### src/rtl/router_port_arbiter_if.sv
// Request/grant bundle between the input address decoders (master) and one
// output-port arbiter (slave).
interface router_port_arbiter_if #(
   parameter int unsigned N = 16
);
   localparam int unsigned IDX_W = 4;

   logic [N-1:0]     req;
   logic [N-1:0]     done;
   logic [N-1:0]     grant;
   logic             grant_valid;
   logic [IDX_W-1:0] grant_idx;
   logic [N-1:0]     busy_n;
   logic             timeout;

   modport master (
      output req, done,
      input  grant, grant_valid, grant_idx, busy_n, timeout
   );

   modport slave (
      input  req, done,
      output grant, grant_valid, grant_idx, busy_n, timeout
   );
endinterface

### src/rtl/router_port_arbiter.sv
// Round-robin per-output-port arbiter for the 16-port router: grant held until
// done/abort, then a GAP turnaround. Optional hold watchdog under ARB_TIMEOUT_EN.
module router_port_arbiter #(
   parameter int unsigned N        = 16,
   parameter int unsigned MAX_HOLD = 1024
) (
   input  logic                 clk,
   input  logic                 reset_n,
   router_port_arbiter_if.slave arb
);
   localparam int unsigned IDX_W = 4;
   localparam int unsigned SUM_W = IDX_W + 1;

   localparam logic [1:0] S_IDLE = 2'd0;
   localparam logic [1:0] S_BUSY = 2'd1;
   localparam logic [1:0] S_GAP  = 2'd2;

   if (N < 2 || N > 16) begin : g_bad_n
      $error("router_port_arbiter: N must be in 2..16");
   end
   if (MAX_HOLD < 2) begin : g_bad_hold
      $error("router_port_arbiter: MAX_HOLD must be at least 2");
   end

   logic [1:0]       state_q,  state_d;
   logic [IDX_W-1:0] ptr_q,    ptr_d;
   logic [N-1:0]     grant_q,  grant_d;
   logic             gv_q,     gv_d;
   logic [IDX_W-1:0] idx_q,    idx_d;
   logic [N-1:0]     busy_n_q, busy_n_d;

`ifdef ARB_TIMEOUT_EN
   localparam int unsigned HOLD_W = $clog2(MAX_HOLD);
   logic [HOLD_W-1:0] hold_q, hold_d;
   logic              timeout_q, timeout_d;
`endif

   logic [N-1:0]     req_rot;
   logic             win_found;
   logic [IDX_W-1:0] win_off;
   logic [SUM_W-1:0] win_sum;
   logic [IDX_W-1:0] win_idx;
   logic [N-1:0]     win_onehot;
   logic             owner_release;
   logic             rel_go;
   logic [IDX_W-1:0] ptr_nxt;

   // Rotate requests so bit 0 is the ptr position; lowest set bit wins.
   always_comb begin
      req_rot   = N'({arb.req, arb.req} >> ptr_q);
      win_found = 1'b0;
      win_off   = '0;
      for (int k = N - 1; k >= 0; k--) begin
         if (req_rot[k]) begin
            win_found = 1'b1;
            win_off   = IDX_W'(k);
         end
      end
      win_sum    = {1'b0, ptr_q} + {1'b0, win_off};
      win_idx    = (win_sum >= SUM_W'(N)) ? IDX_W'(win_sum - SUM_W'(N)) : IDX_W'(win_sum);
      win_onehot = N'(1) << win_idx;
   end

   // grant_q is one-hot in BUSY, so masking picks out the owner's own bits.
   assign owner_release = (|(arb.done & grant_q)) | ~(|(arb.req & grant_q));
   assign ptr_nxt       = (idx_q == IDX_W'(N - 1)) ? '0 : idx_q + IDX_W'(1);

   always_comb begin
      state_d  = state_q;
      ptr_d    = ptr_q;
      grant_d  = grant_q;
      gv_d     = gv_q;
      idx_d    = idx_q;
      busy_n_d = busy_n_q;
      rel_go   = 1'b0;
`ifdef ARB_TIMEOUT_EN
      hold_d    = hold_q;
      timeout_d = 1'b0;
`endif
      case (state_q)
         S_IDLE: begin
            if (win_found) begin
               state_d  = S_BUSY;
               grant_d  = win_onehot;
               gv_d     = 1'b1;
               idx_d    = win_idx;
               busy_n_d = win_onehot;
`ifdef ARB_TIMEOUT_EN
               hold_d   = '0;
`endif
            end
         end
         S_BUSY: begin
            rel_go = owner_release;
`ifdef ARB_TIMEOUT_EN
            // Normal release wins over the watchdog on the same cycle.
            if (!owner_release && hold_q == HOLD_W'(MAX_HOLD - 1)) begin
               rel_go    = 1'b1;
               timeout_d = 1'b1;
            end else begin
               hold_d = hold_q + HOLD_W'(1);
            end
`endif
            if (rel_go) begin
               state_d  = S_GAP;
               ptr_d    = ptr_nxt;
               grant_d  = '0;
               gv_d     = 1'b0;
               busy_n_d = '1;
            end
         end
         S_GAP: begin
            state_d = S_IDLE;
         end
         default: begin
            state_d  = S_IDLE;
            grant_d  = '0;
            gv_d     = 1'b0;
            busy_n_d = '1;
         end
      endcase
   end

   always_ff @(posedge clk or negedge reset_n) begin
      if (!reset_n) begin
         state_q  <= S_IDLE;
         ptr_q    <= '0;
         grant_q  <= '0;
         gv_q     <= 1'b0;
         idx_q    <= '0;
         busy_n_q <= '1;
      end else begin
         state_q  <= state_d;
         ptr_q    <= ptr_d;
         grant_q  <= grant_d;
         gv_q     <= gv_d;
         idx_q    <= idx_d;
         busy_n_q <= busy_n_d;
      end
   end

`ifdef ARB_TIMEOUT_EN
   always_ff @(posedge clk or negedge reset_n) begin
      if (!reset_n) begin
         hold_q    <= '0;
         timeout_q <= 1'b0;
      end else begin
         hold_q    <= hold_d;
         timeout_q <= timeout_d;
      end
   end

   assign arb.timeout = timeout_q;
`else
   assign arb.timeout = 1'b0;
`endif

   assign arb.grant       = grant_q;
   assign arb.grant_valid = gv_q;
   assign arb.grant_idx   = idx_q;
   assign arb.busy_n      = busy_n_q;
endmodule

### src/flat_wrapper.sv
// flat-port wrapper written by rule: the top's interface ports become plain ports
module router_port_arbiter_flat 
#(
   parameter int unsigned N        = 16,
   parameter int unsigned MAX_HOLD = 1024
)
  (clk, reset_n, arb_req, arb_done, arb_grant, arb_grant_valid, arb_grant_idx, arb_busy_n, arb_timeout);
  router_port_arbiter_if #(.N(N)) arb_i ();
  input  logic clk;
  input  logic reset_n;
  input wire logic [$bits(arb_i.req)-1:0] arb_req;
  input wire logic [$bits(arb_i.done)-1:0] arb_done;
  output wire logic [$bits(arb_i.grant)-1:0] arb_grant;
  output wire logic [$bits(arb_i.grant_valid)-1:0] arb_grant_valid;
  output wire logic [$bits(arb_i.grant_idx)-1:0] arb_grant_idx;
  output wire logic [$bits(arb_i.busy_n)-1:0] arb_busy_n;
  output wire logic [$bits(arb_i.timeout)-1:0] arb_timeout;
  assign arb_i.req = arb_req;
  assign arb_i.done = arb_done;
  assign arb_grant = arb_i.grant;
  assign arb_grant_valid = arb_i.grant_valid;
  assign arb_grant_idx = arb_i.grant_idx;
  assign arb_busy_n = arb_i.busy_n;
  assign arb_timeout = arb_i.timeout;
  router_port_arbiter #(.N(N), .MAX_HOLD(MAX_HOLD)) u_core (.clk(clk), .reset_n(reset_n), .arb(arb_i));
endmodule
### config.mk
export PLATFORM = ihp-sg13g2
export DESIGN_NAME = router_port_arbiter_flat
export DESIGN_NICKNAME = d
export VERILOG_FILES = /design/src/rtl/router_port_arbiter_if.sv /design/src/rtl/router_port_arbiter.sv /design/src/flat_wrapper.sv
export SDC_FILE = /design/constraint.sdc
export NUM_CORES = 1
export LEC_CHECK = 0
export BUFFER_PORTS_ARGS = -buffer_cell sg13g2_buf_2
export CORE_ASPECT_RATIO = 2
export CORE_MARGIN = 24
export CORE_UTILIZATION = 45
export DETAILED_ROUTE_END_ITERATION = 8
export GPL_TIMING_DRIVEN = 0
export PLACE_DENSITY = 0.66
export SYNTH_ARGS = -nofsm -noshare
export SYNTH_HDL_FRONTEND = slang
export SYNTH_SLANG_ARGS = --single-unit
### constraint.sdc
create_clock -name clk -period 3.6 [get_ports clk]
set_input_delay 0.36 -clock clk [delete_from_list [all_inputs] [get_ports clk]]
set_output_delay 0.36 -clock clk [all_outputs]
set_load 0.05 [all_outputs]
# == After elaboration in Yosys (flattened, before gate mapping) ==
# Index checks and enable logic that the tools add are counted.
# op_classes
muxes,45
n_eq_ne,5
shift,2
order_cmp,1
bitwise,5
reduce_logical,7
add_sub_neg,3
# op_table
operator,count
$pmux W16 S3,2
$mux W4,18
$mux W16,3
$and A16 B16 Y16,2
$reduce_or A16 Y1,2
$shr A32 B4 Y16,1
$mux W1,18
$shl A1 B4 Y16 const A,1
$reduce_and A2 Y1,3
$add A4 B4 Y5,1
$ge A5 B5 Y1 const B,1
$add A4 B1 Y4 const B,1
$eq A4 B4 Y1 const B,1
$mux W2,2
$ne A2 B1 Y1 const B,2
$pmux W2 S2,1
$sub A4 B1 Y4 const B,1
$pmux W1 S3,1
$reduce_and A3 Y1,1
$eq A2 B1 Y1 const B,1
$eq A2 B2 Y1 const B,1
$logic_not A2 Y1,1
$not A1 Y1,2
$or A1 B1 Y1,1
# word_totals
output_inout_bits,38
register_bits,43
inputBits,34
word_cells,74

# == Longest topological paths before layout ==
# Gate-level depths: netlist of the first run.
# logic_depth
depth_word,23
depth_mapped,16
ltp_nobuf,11

# == Worst setup path after synthesis of the first run ==
# No wires, ideal clock.
# synth_timing
path_type,in2reg
from,input port arb_req[14]
to,"register u_core.grant_q[4], in the netlist u_core.arb.grant[4]"
path_stages,13
path_slack_ps,1385
setup_ps,119
t_arrival_ps,2097
path_cell_list,buf_1 -> mux4_1 -> or2_1 -> a221oi_1 -> buf_2 -> a21oi_2 -> and2_1 -> o21ai_1 -> xnor2_1 -> mux2_2 -> mux2_2 -> buf_8 -> a21o_1
# synth_between
elab_chain_len,23
elab_cells_between_ends,47
cone_classes,2 x add/sub; 1 x order compare; 2 x eq/ne; 2 x shift; 35 x mux; 3 x bitwise; 2 x reduce/logical
# synth_rtl
item,line_no,rtl
start: declaration,flat_wrapper.sv:11,input wire logic [$bits(arb_i.req)-1:0] arb_req;
$shr A32 B4 Y16,router_port_arbiter.sv:50,"req_rot = N'({arb.req, arb.req} >> ptr_q);"
$mux W4 (16 in series),router_port_arbiter.sv:54,if (req_rot[k]) begin
$add A4 B4 Y5,router_port_arbiter.sv:59,"win_sum = {1'b0, ptr_q} + {1'b0, win_off};"
$sub A4 B1 Y4 or $ge A5 B5 Y1 (tied branches),router_port_arbiter.sv:60,win_idx = (win_sum >= SUM_W'(N)) ? IDX_W'(win_sum - SUM_W'(N)) : IDX_W'(win_sum);
$mux W4,router_port_arbiter.sv:60,
$shl A1 B4 Y16,router_port_arbiter.sv:61,win_onehot = N'(1) << win_idx;
$mux W16,router_port_arbiter.sv:82,if (win_found) begin
$pmux W16 S3,router_port_arbiter.sv:80,case (state_q)
end signal: assignment,router_port_arbiter.sv:135,grant_q <= grant_d;
end: declaration,router_port_arbiter.sv:27,"logic [N-1:0] grant_q, grant_d;"
# Parallel ways exist; a longest one is shown, timed or not. The select of a mux whose other input is x is not followed.
# A chain may end at the register's enable or synchronous reset.

# == Final worst setup path of the first run ==
# layout_timing
from,register u_core.ptr_q[0]
to,"register u_core.grant_q[11], in the netlist u_core.arb.grant[11]"
# layout_between
elab_chain_len,23
elab_cells_between_ends,42
cone_classes,2 x add/sub; 1 x order compare; 1 x eq/ne; 2 x shift; 35 x mux; 1 x reduce/logical
# layout_rtl
item,line_no,rtl
start: declaration,router_port_arbiter.sv:26,"logic [IDX_W-1:0] ptr_q, ptr_d;"
start signal: assignment,router_port_arbiter.sv:134,ptr_q <= ptr_d;
$shr A32 B4 Y16,router_port_arbiter.sv:50,
$mux W4 (16 in series),router_port_arbiter.sv:54,
$add A4 B4 Y5,router_port_arbiter.sv:59,
$sub A4 B1 Y4 or $ge A5 B5 Y1 (tied branches),router_port_arbiter.sv:60,
$mux W4,router_port_arbiter.sv:60,
$shl A1 B4 Y16,router_port_arbiter.sv:61,
$mux W16,router_port_arbiter.sv:82,
$pmux W16 S3,router_port_arbiter.sv:80,
# Parallel ways exist; a longest one is shown, timed or not. The select of a mux whose other input is x is not followed.

==> results of run 1 <==
## layout make-up
cell class	count	area (µm²)
Tie cell	1	7.26
Fill cell	857	6680
Sequential cell	43	2110
Inverter	27	147
Clock inverter	5	27.2
Multi-Input combinational cell	317	3830
Timing Repair Buffer	87	729
Clock buffer	9	212
Buffer	47	557
## cells by family (layout without fill, tap and decap cells)
family          after synthesis  in the layout  synth area share [%]
other cells                   1              1                 0.109
mux                          41             41                  17.3
flops                        43             43                  31.7
compound gates              109            109                  17.5
buf+inv                      74            175                  10.6
simple gates                159            159                  21.1
xor+xnor                      8              8                  1.75
## flip-flops by register name, summed over array words and instances (netlist names)
signal,cells
u_core.arb.grant,16
u_core.ptr_q,4
u_core.arb.grant_idx,4
u_core.state_q,2
u_core.arb.grant_valid,1
u_core.arb.busy_n,16
## tightest hold or removal path: stages (launching register included)
cell and delay (ns):
dfrbpq_1 0.18, nand2_1 0.04, a22oi_1 0.05
## power groups by stage
stage	registers (mW)	logic, mW	clock network [mW]
6_report	1.05	2.26	0.316
3_3_place_gp	1.05	2.15	0
5_1_grt	1.07	2.45	0.342
4_1_cts	1.05	2.26	0.320
2_1_floorplan	1.15	1.56	0
3_5_place_dp	1.06	2.25	0
## per-stage QoR
step,utilization [%],total power [mW],cells
after floorplan,-,2.71,435
final,53.3,3.63,536
after global placement,49.9,3.20,489
after global routing,53.3,3.86,536
after CTS,53.3,3.63,536
after detailed placement,51.6,3.31,522
## final timing paths
path / to / slack, ns / cells after the start
min: u_core.arb.busy_n[5] / 0.30 / 2
max in group asynchronous: u_core.arb.grant[12] / 2.74 / 3
min reg2reg: u_core.arb.busy_n[5] / 0.30 / 2
max reg2reg: u_core.arb.grant[11] / 0.32 / 18
min in group asynchronous: u_core.arb.grant_idx[3] / 0.52 / 2
max: u_core.arb.grant[11] / 0.32 / 18
## cells in the final DEF (no fill, tap or decap)
master and instances:
tielo 1, o21ai_1 30, mux2_2 3, or3_1 6, and3_1 2, mux4_1 20, mux2_1 18, nor2_1 31
nor2b_1 5, buf_4 11, a21o_1 22, xor2_1 1, nand4_1 8, or4_1 1, nor2_2 2, dfrbpq_1 43
a21oi_2 2, and4_1 2, a21oi_1 16, buf_16 1, a22oi_1 35, buf_1 54, nand3_1 9, xnor2_1 7
nor3_1 17, inv_1 32, or2_1 5, a221oi_1 4, and2_1 21, nand2_1 40, nor3_2 3, buf_8 14
buf_2 63, nand2b_1 7
## metal layers
| layer | part of all wire [%] | track usage [%] | routed length [µm] | up-vias |
|---|---|---|---|---|
| Metal1 | - | - | - | 1793 |
| Metal2 | 58 | 24.0 | 9910 | 1761 |
| Metal3 | 34 | 9.38 | 5880 | 181 |
| Metal4 | 7.8 | 0.515 | 1340 | 0 |
| Metal5 | 0 | 0 | 0 | - |
==> results_tabular.tex, run 1 <==
\begin{tabular}{lr}
\hline
Metric & Value \\
\hline
\multicolumn{2}{l}{\textbf{Timing}} \\
\quad Final number of hold-violating endpoints & 0 \\
\quad Smallest setup slack after layout & 0.316 ns \\
\quad Worst slack on hold paths & around 0.3 ns \\
\quad Total negative setup slack & 0 ns \\
\quad Share of the clock period used by the worst path & between 90\% and 100\% \\
\quad Max-fanout violation count & 0 \\
\quad Worst rel slew slack & a little over four fifths \\
\quad Setup repair after global routing missed its margin & no \\
\quad Count of final max-slew check failures & 0 \\
\quad Tmin final & $\sim$3.3 ns \\
\quad Fmax & 305 MHz \\
\quad Maximum clock skew at final layout & approximately 0.0024 ns \\
\quad Worst-margin pin slew & 0.376 ns \\
\quad Endpoints failing setup & 0 \\
\multicolumn{2}{l}{\textbf{Synthesis}} \\
\quad Cell with the most instances after synthesis & dfrbpq\_1 \\
\quad Largest area contributor in the netlist & dfrbpq\_1 \\
\quad Most used standard cells in the synthesized netlist & dfrbpq\_1, nand2\_1, a22oi\_1 \\
\quad Synthesized flop and latch total & 43 \\
\quad Mean post-synth cell area & 15.3 µm² \\
\quad Post-synthesis cell count & around 440 \\
\quad Proportion of netlist area held by the largest area contributor & 31.7\% \\
\quad Share of synthesized area occupied by flip-flops and latches & between 30\% and 40\% \\
\quad Yosys warns & 1 \\
\quad Synth Flop Type & dfrbpq\_1 \\
\quad Post-Syn Nets & approximately 470 \\
\quad Netlist area before placement & around 6600 µm² \\
\quad Most area-consuming cells after synthesis & dfrbpq\_1, mux4\_1, a22oi\_1, mux2\_1, nand2\_1 \\
\quad Number of distinct library cell variants in the gate-level netlist after synthesis & 34 \\
\multicolumn{2}{l}{\textbf{Setup path}} \\
\quad Critical-path cell with the highest stage delay & mux4\_1 \\
\quad Cell repeated most along the worst path & buf\_1 \\
\quad Reg-to-reg startpoint & u\_core.ptr\_q[0] \\
\quad Critical path start-end classification & flip-flop to flip-flop \\
\quad Number of buffer and inverter instances along the worst setup path & 7 \\
\quad CP startpoint kind & flip-flop \\
\quad Largest fanout on the critical path & 8 \\
\quad Worst EP arrival & $\sim$3.3 ns \\
\quad Worst setup path start & u\_core.ptr\_q[0] \\
\quad Nature of the critical path endpoint & flip-flop \\
\quad Delay of the slowest cell on the worst path & 0.39 ns \\
\quad CP Data Required Time & between 3 and 4 ns \\
\quad Critical path, cell by cell & buf\_16 > buf\_1 > buf\_8 > buf\_1 > mux4\_1 > nor3\_1 > nand3\_1 > o21ai\_1 > nand4\_1 > a21o\_1 > nand2\_1 > a21oi\_1 > nor2\_1 > buf\_2 > buf\_1 > mux2\_1 > buf\_2 > a21o\_1 \\
\quad Top cell family by delay on the critical path & buffers and inverters \\
\multicolumn{2}{l}{\textbf{Power and ir drop}} \\
\quad Share of total power in the clock network & under 10\% \\
\quad Comb pwr share & between 60 and 70\% \\
\quad Total internal power & 2.10 mW \\
\quad Switching power summed over all nets & approximately 1.5 mW \\
\quad Switching portion of total power & $\sim$42\% \\
\quad P\_leak & roughly 460 nW \\
\quad Peak supply drop & roughly 4.7 mV \\
\quad Power density relative to cell area & between 400 and 500 nW/µm² \\
\quad Part of the power in registers & 29.0\% \\
\multicolumn{2}{l}{\textbf{Clock network}} \\
\quad CTS sink count & between 40 and 50 \\
\quad Post-CTS setup buffer count & 0 \\
\quad Clock transition at the register clock pins on the worst setup and hold paths after CTS & 0.03 ns \\
\quad Insertion delay of the later-clocked pin in the worst-skew pair & around 0.17 ns \\
\quad Number of buffers created by CTS & 9 \\
\quad Cts-stage hold buffer count & 0 \\
\quad TritonCTS clock tree & built \\
\quad Clock root buffer master & buf\_8 \\
\quad Number of levels the H-tree was split into & 3 \\
\quad Post-cts sizing count & 0 \\
\quad Clock tree buffer depth & 2 \\
\multicolumn{2}{l}{\textbf{Floorplan}} \\
\quad Die span in x & roughly 130 µm \\
\quad Count of inserted tapcells & 0 \\
\quad Num rows & 44 \\
\quad Die Area & between 20000 and 30000 µm² \\
\quad Boundary pin count & 72 \\
\quad Die Ht & between 200 and 250 µm \\
\quad Core outline area & about 14000 µm² \\
\quad Starting density of the core & between 40\% and 50\% \\
\multicolumn{2}{l}{\textbf{Routing}} \\
\quad Post-route DRC & 0 \\
\quad Vias & 3735 \\
\quad DRT Wirelength & $\sim$17000 µm \\
\quad Count of TritonRoute iterations in the first routing pass & 5 \\
\quad Per-cell routed wire length & $\sim$32 µm \\
\quad Vias per cell & roughly 7.0 \\
\quad Post-DRT Antenna Nets & 0 \\
\quad Starting DRC count in detailed routing & approximately 280 \\
\multicolumn{2}{l}{\textbf{Global route}} \\
\quad Maximum number of pins on one net before global-route repair & 9 \\
\quad Global-route total usage across every layer & 8.04\% \\
\quad First-pass GRT wire length & 25900 µm \\
\quad Total gr overflow & 0 \\
\quad Vias in the first global route & 3520 \\
\quad Number of antenna violations at the first check in global routing & 0 \\
\multicolumn{2}{l}{\textbf{Run status}} \\
\quad Status & finished, final reports clean \\
\multicolumn{2}{l}{\textbf{Placed design}} \\
\quad Dpl hpwl & approximately 14000 µm \\
\quad Weighted congestion reported at the end of routability-driven placement & around 0.51 \\
\quad Pre-CTS worst setup slack & between 0.3 and 0.4 ns \\
\quad \# port buffers & 54 \\
\quad Area after DPL & $\sim$7400 µm² \\
\multicolumn{2}{l}{\textbf{Cells and area}} \\
\quad Net total in the final layout & between 500 and 600 \\
\quad Final antenna diode count & 0 \\
\quad Fraction of final layout cells with drive strength greater than 1 & 18.5\% \\
\quad Post-route standard cell area excluding fillers & $\sim$7600 µm² \\
\quad Area growth from synthesis to layout & 14.6\% \\
\multicolumn{2}{l}{\textbf{Min path}} \\
\quad HP Class & flip-flop to flip-flop \\
\quad Source of the worst hold timing path & u\_core.arb.busy\_n[5] \\
\multicolumn{2}{l}{\textbf{Job}} \\
\quad Number of violations of the max-capacitance limit & 0 \\
\hline
\end{tabular}
(Power assumes the default switching activity.)
==> run 2, diff against run 1 <==
CELL_PAD_IN_SITES_DETAIL_PLACEMENT = 1   (was unset)
CELL_PAD_IN_SITES_GLOBAL_PLACEMENT = 2   (was unset)
CORE_UTILIZATION = 41   (was 45)
CTS_BUF_LIST = sg13g2_buf_8   (was unset)
PLACE_DENSITY = unset   (was 0.66)
PLACE_DENSITY_LB_ADDON = 0.1   (was unset)
SLEW_MARGIN = 10   (was unset)
==> run 2 against run 1 <==
  * Sequential power about the same
  * Worst hold slack got worse by 0.0035 ns
  * Sequential share of layout area about the same
  * Non-clock buffer count unchanged
  * Wire length is 9.0% higher
  * Via count down 2.5%
  * Design area barely moved
==> results_tabular.tex, run 2 (same netlist as run 1, synthesis figures left out) <==
\begin{tabular}{lr}
\hline
Metric & Value \\
\hline
\multicolumn{2}{l}{\textbf{Job}} \\
\quad Number of violations of the max-capacitance limit & 0 (unchanged) \\
\multicolumn{2}{l}{\textbf{Floorplan}} \\
\quad Count of inserted tapcells & 0 (unchanged) \\
\quad Die Area & 31500 µm² (+6.9\%) \\
\quad Starting density of the core & 42.6\% (-3.9 points) \\
\quad Die Ht & 228 µm (+3.7\%) \\
\quad Core outline area & 15600 µm² (+9.2\%) \\
\quad Boundary pin count & 72 (unchanged) \\
\quad Num rows & 46 (+4.5\%) \\
\quad Die span in x & 138 µm (+3.1\%) \\
\multicolumn{2}{l}{\textbf{Global route}} \\
\quad Vias in the first global route & 3677 (+4.5\%) \\
\quad Global-route total usage across every layer & 8.31\% (+0.27 points) \\
\quad Total gr overflow & 0 (unchanged) \\
\quad Maximum number of pins on one net before global-route repair & 9 (unchanged) \\
\quad Number of antenna violations at the first check in global routing & 0 (unchanged) \\
\quad First-pass GRT wire length & 28500 µm (+10\%) \\
\multicolumn{2}{l}{\textbf{Power and ir drop}} \\
\quad Part of the power in registers & 28.7\% (-0.3 points) \\
\quad Peak supply drop & 4.16 mV (-12\%) \\
\quad P\_leak & 487 nW (+7.0\%) \\
\quad Total internal power & 2.10 mW (about the same) \\
\quad Switching power summed over all nets & 1.57 mW (+2.2\%) \\
\quad Power density relative to cell area & 481 nW/µm² (+0.94\%) \\
\quad Switching portion of total power & 42.7\% (+0.54 points) \\
\quad Comb pwr share & 62.6\% (+0.3 points) \\
\quad Share of total power in the clock network & 8.6\% (about the same) \\
\multicolumn{2}{l}{\textbf{Routing}} \\
\quad DRT Wirelength & 18700 µm (+9.0\%) \\
\quad Vias & 3643 (-2.5\%) \\
\quad Post-route DRC & 0 (unchanged) \\
\quad Count of TritonRoute iterations in the first routing pass & 4 (-1) \\
\quad Post-DRT Antenna Nets & 0 (unchanged) \\
\quad Starting DRC count in detailed routing & 255 (-9.9\%) \\
\quad Vias per cell & 6.80 (-2.5\%) \\
\quad Per-cell routed wire length & 34.8 µm (+9.0\%) \\
\multicolumn{2}{l}{\textbf{Timing}} \\
\quad Share of the clock period used by the worst path & 90.8\% (-0.38 points) \\
\quad Worst-margin pin slew & 0.351 ns (-0.0257 ns) \\
\quad Final number of hold-violating endpoints & 0 (unchanged) \\
\quad Fmax & 306 MHz (+0.42\%) \\
\quad Worst slack on hold paths & 0.295 ns (-0.00354 ns) \\
\quad Max-fanout violation count & 0 (unchanged) \\
\quad Smallest setup slack after layout & 0.330 ns (+0.0138 ns) \\
\quad Maximum clock skew at final layout & 0.00265 ns (+0.000209 ns) \\
\quad Worst rel slew slack & 86.0\% (+1.0 points) \\
\quad Total negative setup slack & 0 ns (unchanged) \\
\quad Endpoints failing setup & 0 (unchanged) \\
\quad Tmin final & 3.27 ns (-0.0138 ns) \\
\quad Setup repair after global routing missed its margin & no \\
\quad Count of final max-slew check failures & 0 (unchanged) \\
\multicolumn{2}{l}{\textbf{Clock network}} \\
\quad CTS sink count & 43 (unchanged) \\
\quad Clock tree buffer depth & 2 (unchanged) \\
\quad Clock root buffer master & buf\_8 \\
\quad Number of levels the H-tree was split into & 3 (unchanged) \\
\quad TritonCTS clock tree & built \\
\quad Insertion delay of the later-clocked pin in the worst-skew pair & 0.17 ns (about the same) \\
\quad Number of buffers created by CTS & 9 (unchanged) \\
\quad Cts-stage hold buffer count & 0 (unchanged) \\
\quad Clock transition at the register clock pins on the worst setup and hold paths after CTS & 0.03 ns (about the same) \\
\multicolumn{2}{l}{\textbf{Cells and area}} \\
\quad Post-route standard cell area excluding fillers & 7620 µm² (about the same) \\
\quad Commonest non-fill, non-tap cell in the layout & buf\_2 \\
\quad Final antenna diode count & 0 (unchanged) \\
\quad Area growth from synthesis to layout & 14.6\% (about the same) \\
\quad Final core utilization & 48.8\% (-4.5 points) \\
\quad Most frequent cells in the layout & buf\_2, buf\_1, dfrbpq\_1 \\
\quad Net total in the final layout & 567 (unchanged) \\
\quad Fraction of final layout cells with drive strength greater than 1 & 18.7\% (+0.19 points) \\
\multicolumn{2}{l}{\textbf{Min path}} \\
\quad HP Class & flip-flop to flip-flop \\
\quad Source of the worst hold timing path & u\_core.arb.busy\_n[0] \\
\quad Hold EP & u\_core.arb.busy\_n[0] \\
\quad Number of instances on the worst hold path & 2 (unchanged) \\
\multicolumn{2}{l}{\textbf{Placed design}} \\
\quad Weighted congestion reported at the end of routability-driven placement & 0.510 (-0.41\%) \\
\quad Pre-CTS worst setup slack & 0.213 ns (-0.110 ns) \\
\quad Dpl hpwl & 15700 µm (+11\%) \\
\quad \# port buffers & 54 (unchanged) \\
\quad Area after DPL & 7380 µm² (unchanged) \\
\multicolumn{2}{l}{\textbf{Setup path}} \\
\quad CP startpoint kind & flip-flop \\
\quad Nature of the critical path endpoint & flip-flop \\
\quad Critical-path cell with the highest stage delay & mux4\_1 \\
\quad Top cell family by delay on the critical path & buffers and inverters \\
\quad Critical path start-end classification & flip-flop to flip-flop \\
\quad Critical path, cell by cell & buf\_16 > buf\_1 > buf\_4 > buf\_1 > mux4\_1 > nand2\_1 > nand4\_1 > o21ai\_1 > nand4\_1 > a21o\_1 > nand2\_1 > a21oi\_1 > nor2\_1 > buf\_2 > buf\_1 > mux2\_1 > buf\_2 > a21o\_1 \\
\quad CP Data Required Time & 3.66 ns (about the same) \\
\quad Register-to-Register Setup Slack & 0.33 ns (about the same) \\
\quad Register-to-Register Path Depth & 18 (unchanged) \\
\quad Number of buffer and inverter instances along the worst setup path & 7 (unchanged) \\
\quad Largest fanout on the critical path & 8 (unchanged) \\
\quad Reg-to-reg startpoint & u\_core.ptr\_q[0] \\
\quad Worst EP arrival & 3.33 ns (about the same) \\
\quad Endpoint of the lowest-slack register-to-register path & u\_core.arb.grant[11] \\
\quad Delay of the slowest cell on the worst path & 0.35 ns (-0.04 ns) \\
\quad Cell repeated most along the worst path & buf\_1 \\
\multicolumn{2}{l}{\textbf{Run status}} \\
\quad Status & finished, final reports clean \\
\hline
\end{tabular}
## run 2: cell types whose count changed in the layout (fill, tap and decap cells not counted)
cell | before | now
buf_1 | 54 | 53
buf_2 | 63 | 64
## run 2: cell type report
cell class / count / area (µm²)
inverter: 27 / 147
clock inverter: 5 / 27.2
fill: 1132 / 7990
multi-input combinational: 317 / 3830
tie: 1 / 7.26
timing repair buffer: 87 / 731
sequential: 43 / 2110
clock buffer: 9 / 212
buffer: 47 / 557
## run 2: worst max-delay path by stage
stage,from,end,slack (ns),cells after the start
6_report,u_core.ptr_q[0],u_core.arb.grant[11],0.33,18
5_1_grt,u_core.ptr_q[0],u_core.arb.busy_n[8],0.1,18
4_1_cts,u_core.ptr_q[0],u_core.arb.grant[9],0.21,18
3_5_place_dp,u_core.ptr_q[0],u_core.arb.grant[9],0.21,18
3_3_place_gp,arb_req[15],u_core.arb.grant[9],0.99,14
2_1_floorplan,arb_req[14],u_core.arb.grant[4],1.38,13
## run 2: power groups by stage
| stage | sequential [mW] | clock (mW) | combinational (mW) |
|---|---|---|---|
| final | 1.05 | 0.316 | 2.30 |
| after floorplan | 1.15 | 0 | 1.56 |
| after global placement | 1.05 | 0 | 2.19 |
| after global routing | 1.07 | 0.340 | 2.50 |
| after detailed placement | 1.06 | 0 | 2.30 |
| after CTS | 1.05 | 0.320 | 2.31 |
## run 2: stage by stage
stage	instances	power [mW]
2_1_floorplan	435	2.71
3_3_place_gp	489	3.24
3_5_place_dp	522	3.36
4_1_cts	536	3.68
5_1_grt	536	3.91
6_report	536	3.66
## run 2: layer usage
layer	routed length [µm]	GRT usage, %	up-vias
Metal4	1480	0.295	0
Metal1	-	-	1803
Metal5	0	0	-
Metal2	10800	25.8	1712
Metal3	6360	9.32	128
## run 2: worst register-to-register path: cells and delay by family, from the launching register on
family / cells / stage delay, ns
DFF: 1 / 0.23
and+or+nand+nor: 5 / 0.59
muxes: 2 / 0.59
buffers and inverters: 7 / 1.19
AOI/OAI and AO/OA: 4 / 0.56
## run 2: timing repair
action	CTS	global route
endpoints found under the setup margin	0	5
setup buffers	0	0
gates resized for setup	0	1
